File: src/rtl/spi_access_arbiter.sv
// spi_access_arbiter: round-robin sharing of one SPI register-access engine
// between NUM_REQ requesters, one transaction in flight, with a timeout watchdog.
module spi_access_arbiter #(
  parameter int unsigned NUM_REQ     = 4,
  parameter int unsigned TIMEOUT_CYC = 4096,
  parameter int unsigned TO_W        = 13
) (
  input  logic                  clk_100m,
  input  logic                  rst,
  input  logic [NUM_REQ-1:0]    req,
  input  logic [NUM_REQ*8-1:0]  req_com,
  input  logic [NUM_REQ*16-1:0] req_addr,
  input  logic [NUM_REQ*32-1:0] req_wdata,
  output logic [NUM_REQ-1:0]    req_gnt,
  output logic [NUM_REQ-1:0]    req_done,
  output logic [NUM_REQ-1:0]    req_err,
  output logic [31:0]           req_rdata,
  output logic [7:0]            spi_com,
  output logic [15:0]           spi_addr,
  output logic [31:0]           mosi_data,
  output logic                  spi_run,
  input  logic                  spi_done,
  input  logic [31:0]           miso_data,
  output logic                  busy
);

  localparam int unsigned IDX_W = (NUM_REQ > 1) ? $clog2(NUM_REQ) : 1;

  typedef enum logic [1:0] {
    S_IDLE,
    S_ISSUE,
    S_WAIT,
    S_DONE
  } state_t;

  state_t             state, state_nxt;
  logic [IDX_W-1:0]   idx, idx_nxt;
  logic [IDX_W-1:0]   rr_ptr, rr_nxt;
  logic [TO_W-1:0]    cnt, cnt_nxt;
  logic [NUM_REQ-1:0] gnt_nxt, done_nxt, err_nxt;
  logic [31:0]        rdata_nxt, wdata_nxt;
  logic [7:0]         com_nxt;
  logic [15:0]        addr_nxt;
  logic               run_nxt;

  // arbitration result: first pending requester at or after rr_ptr
  logic               found;
  logic [IDX_W-1:0]   sel;
  logic [7:0]         sel_com;
  logic [15:0]        sel_addr;
  logic [31:0]        sel_wdata;

  // round-robin scan starting at rr_ptr, wrapping modulo NUM_REQ
  always_comb begin
    int unsigned c;
    c         = 0;
    found     = 1'b0;
    sel       = '0;
    sel_com   = '0;
    sel_addr  = '0;
    sel_wdata = '0;
    for (int unsigned k = 0; k < NUM_REQ; k++) begin
      c = (32'(rr_ptr) + k) % NUM_REQ;
      if (!found && 1'(req >> c)) begin
        found     = 1'b1;
        sel       = IDX_W'(c);
        sel_com   = 8'(req_com >> (c * 8));
        sel_addr  = 16'(req_addr >> (c * 16));
        sel_wdata = 32'(req_wdata >> (c * 32));
      end
    end
  end

  // state register
  always_ff @(posedge clk_100m) begin
    if (rst) state <= S_IDLE;
    else     state <= state_nxt;
  end

  // next-state and next-output decode
  always_comb begin
    state_nxt = state;
    idx_nxt   = idx;
    rr_nxt    = rr_ptr;
    cnt_nxt   = cnt;
    gnt_nxt   = req_gnt;
    done_nxt  = '0;
    err_nxt   = '0;
    rdata_nxt = req_rdata;
    com_nxt   = spi_com;
    addr_nxt  = spi_addr;
    wdata_nxt = mosi_data;
    run_nxt   = 1'b0;
    unique case (state)
      S_IDLE: begin
        if (found) begin
          idx_nxt   = sel;
          com_nxt   = sel_com;
          addr_nxt  = sel_addr;
          wdata_nxt = sel_wdata;
          gnt_nxt   = NUM_REQ'(1) << sel;
          run_nxt   = 1'b1;
          state_nxt = S_ISSUE;
        end
      end
      S_ISSUE: begin
        cnt_nxt   = '0;
        state_nxt = S_WAIT;
      end
      S_WAIT: begin
        // a completion on the timeout cycle still counts as success
        if (spi_done) begin
          rdata_nxt = miso_data;
          done_nxt  = NUM_REQ'(1) << idx;
          state_nxt = S_DONE;
        end else if (cnt == TO_W'(TIMEOUT_CYC - 1)) begin
          rdata_nxt = '0;
          done_nxt  = NUM_REQ'(1) << idx;
          err_nxt   = NUM_REQ'(1) << idx;
          state_nxt = S_DONE;
        end else begin
          cnt_nxt = cnt + TO_W'(1);
        end
      end
      S_DONE: begin
        gnt_nxt   = '0;
        rr_nxt    = (idx == IDX_W'(NUM_REQ - 1)) ? '0 : idx + IDX_W'(1);
        state_nxt = S_IDLE;
      end
      default: state_nxt = S_IDLE;
    endcase
  end

  // registered outputs and datapath
  always_ff @(posedge clk_100m) begin
    if (rst) begin
      idx       <= '0;
      rr_ptr    <= '0;
      cnt       <= '0;
      req_gnt   <= '0;
      req_done  <= '0;
      req_err   <= '0;
      req_rdata <= '0;
      spi_com   <= '0;
      spi_addr  <= '0;
      mosi_data <= '0;
      spi_run   <= 1'b0;
      busy      <= 1'b0;
    end else begin
      idx       <= idx_nxt;
      rr_ptr    <= rr_nxt;
      cnt       <= cnt_nxt;
      req_gnt   <= gnt_nxt;
      req_done  <= done_nxt;
      req_err   <= err_nxt;
      req_rdata <= rdata_nxt;
      spi_com   <= com_nxt;
      spi_addr  <= addr_nxt;
      mosi_data <= wdata_nxt;
      spi_run   <= run_nxt;
      busy      <= (state_nxt != S_IDLE);
    end
  end

endmodule
File: config.mk
export PLATFORM = ihp-sg13g2
export DESIGN_NAME = spi_access_arbiter
export DESIGN_NICKNAME = d
export VERILOG_FILES = /design/src/rtl/spi_access_arbiter.sv
export SDC_FILE = /design/constraint.sdc
export NUM_CORES = 1
export LEC_CHECK = 0
export BUFFER_PORTS_ARGS = -buffer_cell sg13g2_buf_2
export CAP_MARGIN = 20
export CORE_UTILIZATION = 53
export DETAILED_ROUTE_END_ITERATION = 6
export GPL_ROUTABILITY_DRIVEN = 0
export PLACE_DENSITY = 0.8
export SLEW_MARGIN = 20
export SYNTH_ARGS = -nofsm -noshare
export SYNTH_HDL_FRONTEND = slang
export SYNTH_SLANG_ARGS = --single-unit
File: constraint.sdc
create_clock -name clk_100m -period 1.7 [get_ports clk_100m]
set_clock_uncertainty 0.2 [all_clocks]
set_input_delay 0.085 -clock clk_100m [delete_from_list [all_inputs] [get_ports clk_100m]]
set_output_delay 0.085 -clock clk_100m [all_outputs]
set_load 0.02 [all_outputs]
; ---- Word-level counts from Yosys, hierarchy flattened
; Cells that the tools add are included.
; W data, S select, Z words.
[word_totals]
elab_cells = 99
register_bits = 121
inputBits = 263
out_inout_bits = 102
[op_classes]
shifts = 18
eq_ne = 8
reduce_logical = 18
add_sub_neg = 5
bitwise = 2
muxes = 35
[op_table]
columns = operator, count
row1 = $shr A128 B7 Y32, 4
row2 = $shr A64 B6 Y16, 4
row3 = $mux W32, 6
row4 = $shr A32 B5 Y8, 4
row5 = $mux W16, 4
row6 = $mux W8, 4
row7 = $mux W13, 2
row8 = $pmux W13 S2, 1
row9 = $mux W2, 8
row10 = $shr A4 B2 Y1, 4
row11 = $add A13 B1 Y13 const B, 1
row12 = $eq A13 B12 Y1 const B, 1
row13 = $mux W4, 3
row14 = $pmux W2 S4, 1
row15 = $pmux W4 S2, 1
row16 = $reduce_bool A2 Y1, 4
row17 = $shl A1 B2 Y4 const A, 2
row18 = $eq A2 B2 Y1 const B, 3
row19 = $ne A2 B2 Y1 const B, 3
row20 = $reduce_and A2 Y1, 3
row21 = $mux W1, 5
row22 = $add A2 B1 Y2 const B, 2
row23 = $add A2 B2 Y2 const B, 2
row24 = $reduce_or A2 Y1, 2
row25 = other kinds (7), 12

; ---- Depth between registers and ports, before layout
; Gate-level depths: netlist of the first run.
[logic_depth]
depth_word = 14
mapped_depth = 10
ltp_nobuf = 5

; ---- Worst setup path before layout of the first run
; No wires, ideal clock.
[synth_timing]
kind = register to register
from = register cnt[2]
to = register req_rdata[0]
stages_incl_launch_ff = 10
synth_period_minus_slack_ns = 1.358
setup_slack_ns = 0.342
setup_ns = 0.122
t_arrival_ns = 1.036
path_cell_list = dfrbpq_1 > buf_4 > nand4_1 > or4_1 > buf_4 > a21oi_2 > or2_1 > buf_8 > buf_8 > o21ai_1
[synth_between]
elab_chain_cells = 3
[synth_lines]
columns = item, line_no
row1 = "start, declared", 39  ; logic [TO_W-1:0] cnt, cnt_nxt;
row2 = "start signal, assigned", 152  ; cnt <= cnt_nxt;
row3 = $eq A13 B12 Y1, 116  ; end else if (cnt == TO_W'(TIMEOUT_CYC - 1)) begin
row4 = $reduce_bool A2 Y1 (no source line), --
row5 = $reduce_and A2 Y1 (no source line), --
row6 = "end signal, assigned", 156  ; req_rdata <= rdata_nxt;
row7 = "end, declared", 17  ; output logic [31:0] req_rdata,
; No other way between the ends.
; A chain may end at the register's enable or synchronous reset.

; ---- Final worst setup path of the first run
[layout_timing]
from = input req[3]
to = register spi_com[2]
[layout_between]
elab_chain_cells = 12
elab_cells_between_ends = 19
classes_between = shift (4) / mux (8) / reduce/logical (7)
[layout_lines]
columns = item, line_no
row1 = "start, declared", 10  ; input logic [NUM_REQ-1:0] req,
row2 = $shr A4 B2 Y1, 64  ; if (!found && 1'(req >> c)) begin
row3 = $mux W1, 64
row4 = $logic_not A1 Y1, 64
row5 = $logic_and A1 B1 Y1, 64
row6 = $mux W1, 64
row7 = $logic_not A1 Y1, 64
row8 = $logic_and A1 B1 Y1, 64
row9 = $mux W1, 64
row10 = $logic_not A1 Y1, 64
row11 = $logic_and A1 B1 Y1, 64
row12 = $mux W1, 64
row13 = $reduce_and A2 Y1 (no source line), --
row14 = "end signal, assigned", 157  ; spi_com <= com_nxt;
row15 = "end, declared", 18  ; output logic [7:0] spi_com,
; Several ways; a longest one is shown, not always the timed one.

==> metrics.txt, run 1 <==
Syn Inst Count=1162; post-route setup slack=-0.00687 ns; Pwr Density=420 nW/µm²; detailed-route DRC error count=0; Fmax=between 0.5 and 0.6 GHz; row count=47; CP Max Fanout=8; Layout Nets=2314; final hold violations=0; largest net degree at the start of global routing=17; critical path startpoint category=input pin; total number of vias=15400; Clock Pin Slew Worst Setup and Hold Paths=approximately 0.030 ns; Crit path largest cell delay=0.38 ns; initial antenna violation count=0; via-per-instance ratio=about 7.5; Initial Util=53.7%; post-synth top area cell=dfrbpq_1; family with the most delay on the worst path=buffers and inverters; average wire per standard cell=roughly 37 µm; arrival time at the worst endpoint=1.76 ns; RSZ-0062 raised after global routing=true; part of the Yosys area used for sequential elements=34.6%; Final Cycle Share=100%; Die X-Extent=215 µm; Netlist cell types=34; n_taps=0; vias in the first global route=around 14000; Setup crit end kind=flop; Max-Cap Viols=0; Post-Syn Area=17100 µm²; max-fanout violation count=1; clk buf depth=3; DP Wirelength=about 45000 µm; Setup TNS Final=-0.00687 ns; kind of critical path=in2reg; Slew headroom=85.8%; fin crit period=1.71 ns; Die Height=215 µm; initial DRC count=between 2000 and 2500; CTS Root Cell=buf_8; CTS tree=built; Pins Over Slew Limit=0; crit path buf inv count=5; hold crit path type=in2reg; first-pass GRT wire length=109000 µm; Sink Count=approximately 120; post-synthesis register bit count=roughly 120; Sequential Area=between 5000 and 6000 µm²; final setup violating endpoints=1; post-route ant nets=0; power consumption=0.0116 W; # diodes=0; outcome=complete, but fails checks; failing checks=max-fanout violations, negative setup slack; gr ovfl total=0; htree depth=5; multi-input logic area=a little over 9000 µm²; I/O Pins=365; WHS=0.0355 ns; Num CTS Buffers=49; gr usage total=20.9%; die footprint=46100 µm²; Slew @ Worst Pin=about 0.36 ns; Leakage=581 nW; post-synth top area share=between 30 and 40%; IO Port Bufs=~360; ranking of synthesized cells by area=dfrbpq_1, a221oi_1, o21ai_1; Post-Layout Cell Count=2056; area growth from synthesis to layout=61.9%; placed cell count=1724; detailed-router iteration count before antenna repair=5; Syn. warnings=1; critical path data required time=1.75 ns; peak supply drop=16500 µV; core area=31900 µm²; Mean Syn Cell Area=14.7 µm²; Detailed Route WL=approximately 77000 µm; CP max-delay cell=dlygate4sd3_1; # fillers=949; clock latency on the worst-skew pair=0.38 ns; CP Cell Sequence=dlygate4sd3_1 > buf_2 > o21ai_1 > and3_2 > buf_2 > buf_8 > buf_1 > o21ai_1 > a221oi_1 > or2_1; share of cells above drive strength 1=26.3%
-- cell usage after synthesis --
| cell type | number |
|---|---|
| o21ai_1 | 275 |
| a221oi_1 | 227 |
| dfrbpq_1 | 121 |
| a21oi_1 | 77 |
| or2_1 | 61 |
| a22oi_1 | 59 |
| buf_2 | 53 |
| nand2_1 | 50 |
| buf_4 | 41 |
| inv_1 | 38 |
| buf_1 | 36 |
| buf_8 | 24 |
| nor2_1 | 19 |
| and2_1 | 8 |
| nand2b_1 | 8 |
| nand3_1 | 8 |
| nand4_1 | 8 |
| a21o_1 | 6 |
| nor3_1 | 6 |
| nor2_2 | 5 |
| nand3b_1 | 4 |
| nor2b_1 | 4 |
| and3_1 | 3 |
| inv_2 | 3 |
| nor3_2 | 3 |
| a21oi_2 | 2 |
| mux2_1 | 2 |
| nor2b_2 | 2 |
| nor4_2 | 2 |
| or3_1 | 2 |
| or4_1 | 2 |
| and4_1 | 1 |
| inv_4 | 1 |
| tiehi | 1 |
-- layout by cell type (no fill, tap or decap), types with 3 or more instances in the layout --
cell type      instances
inv_1                 45
buf_4                 18
inv_2                  3
a21o_1                 6
nor2_2                 5
dfrbpq_1             119
nor2b_1                4
nor3_1                 6
nand3_1                8
buf_2                418
or2_1                 60
nor2_1                19
nand3b_1               4
buf_16                16
buf_8                 62
and2_1                 7
nand4_1                8
nand2b_1               7
a21oi_2                3
dlygate4sd3_1        263
nor3_2                 3
buf_1                144
a221oi_1             227
nand2_1               50
a21oi_1               76
o21ai_1              275
tiehi                121
a22oi_1               59
-- cells by family after synthesis --
kind of cell | count (synthesis) | share of synthesized area [%]
AOI/OAI and AO/OA | 646 | 42.2
and+or+nand+nor | 196 | 10.4
buffers and inverters | 196 | 12.5
DFF | 121 | 34.6
muxes | 2 | 0.212
other | 1 | 0.0424
-- repair_timing --
item | 4_1_cts | 5_1_grt
hold endpoints to repair | 117 | 0
endpoints found under the setup margin | 13 | 67
setup buffers | 0 | 13
gates resized for setup | 2 | 59
hold buffers | 263 | 0
pin swaps | 0 | 27
-- sequential cells by signal, summed over array words and instances, names as in the netlist --
name / count
busy: 1
cnt: 13
idx: 2
mosi_data: 32
req_done: 4
req_err: 4
req_gnt: 4
req_rdata: 32
rr_ptr: 2
spi_addr: 16
spi_com: 8
spi_run: 1
state: 2
-- per-stage QoR --
step | area, µm² | util [%] | setup WS, ns
6_report | 27700 | 87.0 | -0.00687
2_1_floorplan | 18000 | - | 0.342
4_1_cts | 27400 | 85.9 | 0.00431
3_5_place_dp | 21600 | 67.6 | -0.0727
3_3_place_gp | 21600 | 67.6 | 0.0910
5_1_grt | 27700 | 87.0 | -0.0795
-- per-layer routing --
layer / wire length (µm) / track usage [%]
Metal4: 14300 / 6.94
Metal2: 31900 / 50.0
Metal3: 30100 / 29.4
Metal5: 584 / 0
-- final timing paths --
check	endpoint	slack (ns)	depth (start not counted)	from
max	spi_com[2]$_SDFFE_PP0P_	-0.007	10	req[3]
min reg2reg	req_gnt[1]$_SDFFE_PP0P_	0.09	2	req_gnt[1]$_SDFFE_PP0P_
min	req_gnt[1]$_SDFFE_PP0P_	0.04	5	req[0]
max reg2reg	spi_addr[5]$_SDFFE_PP0P_	0.02	8	state[1]$_SDFF_PP0_
-- tightest hold or removal path: stages --
cell and delay [ns]:
buf_2 0.10, mux2_1 0.12, a221oi_1 0.15, nand3b_1 0.06, a21oi_1 0.05
-- where the power goes --
part	switching [W]	internal (W)
Combinational	0.00164	0.00130
Sequential	0.000221	0.00441
Clock	0.00127	0.00280
-- cell type report --
class                      count  share of cell area [%]
sequential                   121                    21.4
inverter                      42                   0.864
tie                          121                    3.17
timing repair buffer         872                    36.3
clock inverter                 7                   0.137
multi-input combinational    844                    32.7
clock buffer                  49                    5.42
Power figures use the tool's default switching activity.
==> run 2, diff against run 1 <==
--- a/config.mk
+++ b/config.mk
@@ -9,8 +9,8 @@
 export CAP_MARGIN = 20
 export CORE_UTILIZATION = 53
 export DETAILED_ROUTE_END_ITERATION = 6
-export GPL_ROUTABILITY_DRIVEN = 0
 export PLACE_DENSITY = 0.8
+export RECOVER_POWER = 25
 export SLEW_MARGIN = 20
 export SYNTH_ARGS = -nofsm -noshare
 export SYNTH_HDL_FRONTEND = slang
==> run 2 against run 1 <==
- the run still ends with max-fanout violations, negative setup slack unresolved
- via count down 0.41%
- critical path type unchanged
- critical path depth stayed put
- register-to-register slack barely moved
- design area down 0.35%
- maximum frequency grew 0.15%
- hold slack gained 0.00063 ns
- largest power group unchanged
- critical endpoint unchanged
- sequential power barely moved
- largest cell class unchanged
- cell count is the same
- non-clock buffer count is the same
- global-route usage unchanged
==> metrics.txt, run 2 (synthesis gave the netlist of run 1 again) <==
outcome=complete, but fails checks; failing checks=max-fanout violations, negative setup slack; CP Max Fanout=8; Slew headroom=85.8%; arrival time at the worst endpoint=1.76 ns; total number of vias=15400; average wire per standard cell=37.4 µm; clock latency on the worst-skew pair=0.38 ns; initial DRC count=2123; Post-Layout Cell Count=2056; critical path startpoint category=input pin; Reg-to-Reg Start=state[1]$_SDFF_PP0_; row count=47; initial antenna violation count=0; htree depth=5; Clock Pin Slew Worst Setup and Hold Paths=about 0.030 ns; largest net degree at the start of global routing=17; Layout Nets=2314; Detailed Route WL=76800 µm; n_taps=0; # diodes=0; via-per-instance ratio=7.48; Slew @ Worst Pin=0.355 ns; commonest non-fill, non-tap cell in the layout=buf_2; Initial Util=between 50 and 60%; DP Wirelength=44700 µm; final hold violations=0; # fillers=989; area growth from synthesis to layout=61.3%; die footprint=46100 µm²; I/O Pins=365; CTS Root Cell=buf_8; Die X-Extent=215 µm; share of cells above drive strength 1=23.7%; HP Start=req[0]; final setup violating endpoints=1; Num CTS Buffers=49; detailed-router iteration count before antenna repair=5; gpl congestion=0.613; Final Cycle Share=100%; Final Cell Area=27600 µm²; placed cell count=1724; IO Port Bufs=364; Leakage=578 nW; peak supply drop=between 15000 and 20000 µV; post-route ant nets=0; hold crit path type=in2reg; most frequent cells in the layout=buf_2, o21ai_1, dlygate4sd3_1, a221oi_1, buf_1; Sequential Area=5930 µm²; multi-input logic area=9070 µm²; Worst Setup SP=req[3]; vias in the first global route=about 14000; Die Height=215 µm; gr ovfl total=0; RSZ-0062 raised after global routing=true; Setup TNS Final=-0.00425 ns; Pins Over Slew Limit=0; first-pass GRT wire length=109000 µm; core area=31900 µm²; CTS tree=built; Pwr Density=420 nW/µm²; post-route setup slack=-0.00425 ns; top flop regs=mosi_data x32, req_rdata x32, spi_addr x16; fin crit period=1.70 ns; power consumption=~0.012 W; kind of critical path=in2reg; Max-Cap Viols=0; Sink Count=about 120; Fmax=slightly below 0.6 GHz; Area after DPL=21600 µm²; max-fanout violation count=1; Setup crit end kind=flop; clk buf depth=3; gr usage total=20.9%; critical path data required time=1.76 ns; detailed-route DRC error count=0
==> run 2: cell count changes in the layout (fill, tap and decap cells not counted) <==
cell   before  now
buf_1     144  197
buf_2     418  365
==> run 2: path summary, 6_finish.rpt <==
| check | to | slack (ns) | depth (start not counted) |
|---|---|---|---|
| worst min register to register | req_gnt[1]$_SDFFE_PP0P_ | 0.09 | 2 |
| worst min-delay path | req_gnt[1]$_SDFFE_PP0P_ | 0.04 | 5 |
| worst max-delay path | spi_com[2]$_SDFFE_PP0P_ | -0.004 | 10 |
| worst max register to register | spi_addr[5]$_SDFFE_PP0P_ | 0.01 | 8 |
==> run 2: power by group <==
part | switching (W) | total [W] | internal, W
sequential | 0.000217 | 0.00462 | 0.00441
clock | 0.00127 | 0.00408 | 0.00280
combinational | 0.00165 | 0.00291 | 0.00126
total | 0.00314 | 0.0116 | 0.00847
==> run 2: stage by stage <==
step	setup WS (ns)	util [%]	hold WS, ns
4_1_cts	0.00431	85.9	0.0164
6_report	-0.00425	86.7	0.0361
5_1_grt	-0.0795	86.7	0.0144
3_5_place_dp	-0.0727	67.6	0.0510
3_3_place_gp	0.0910	67.6	0.0464
2_1_floorplan	0.342	-	-0.0194
==> run 2: final cells by class <==
| class | count | area share [%] |
|---|---|---|
| Tie cell | 121 | 3.18 |
| Sequential cell | 121 | 21.5 |
| Multi-Input combinational cell | 844 | 32.8 |
| Clock buffer | 49 | 5.44 |
| Timing Repair Buffer | 872 | 36.1 |
| Inverter | 42 | 0.867 |
| Clock inverter | 7 | 0.138 |
==> run 2: metal layers <==
metal	up-vias	wire length (µm)	GRT usage, %
Metal2	7105	32000	50.0
Metal1	6332	-	-
Metal5	-	363	0
Metal3	1843	30400	29.4
Metal4	104	14100	6.94
==> run 2: critical path: stages <==
cell and delay (ns):
dlygate4sd3_1 0.37, buf_2 0.13, o21ai_1 0.14, and3_2 0.20, buf_2 0.16, buf_8 0.12
buf_1 0.09, o21ai_1 0.10, a221oi_1 0.24, or2_1 0.13
==> run 2: repair_timing <==
| action | CTS | global route |
|---|---|---|
| hold endpoints to repair | 117 | 0 |
| setup buffers | 0 | 13 |
| resized for setup | 2 | 59 |
| setup endpoints to repair | 13 | 67 |
| pin swaps | 0 | 27 |
| hold buffers | 263 | 0 |
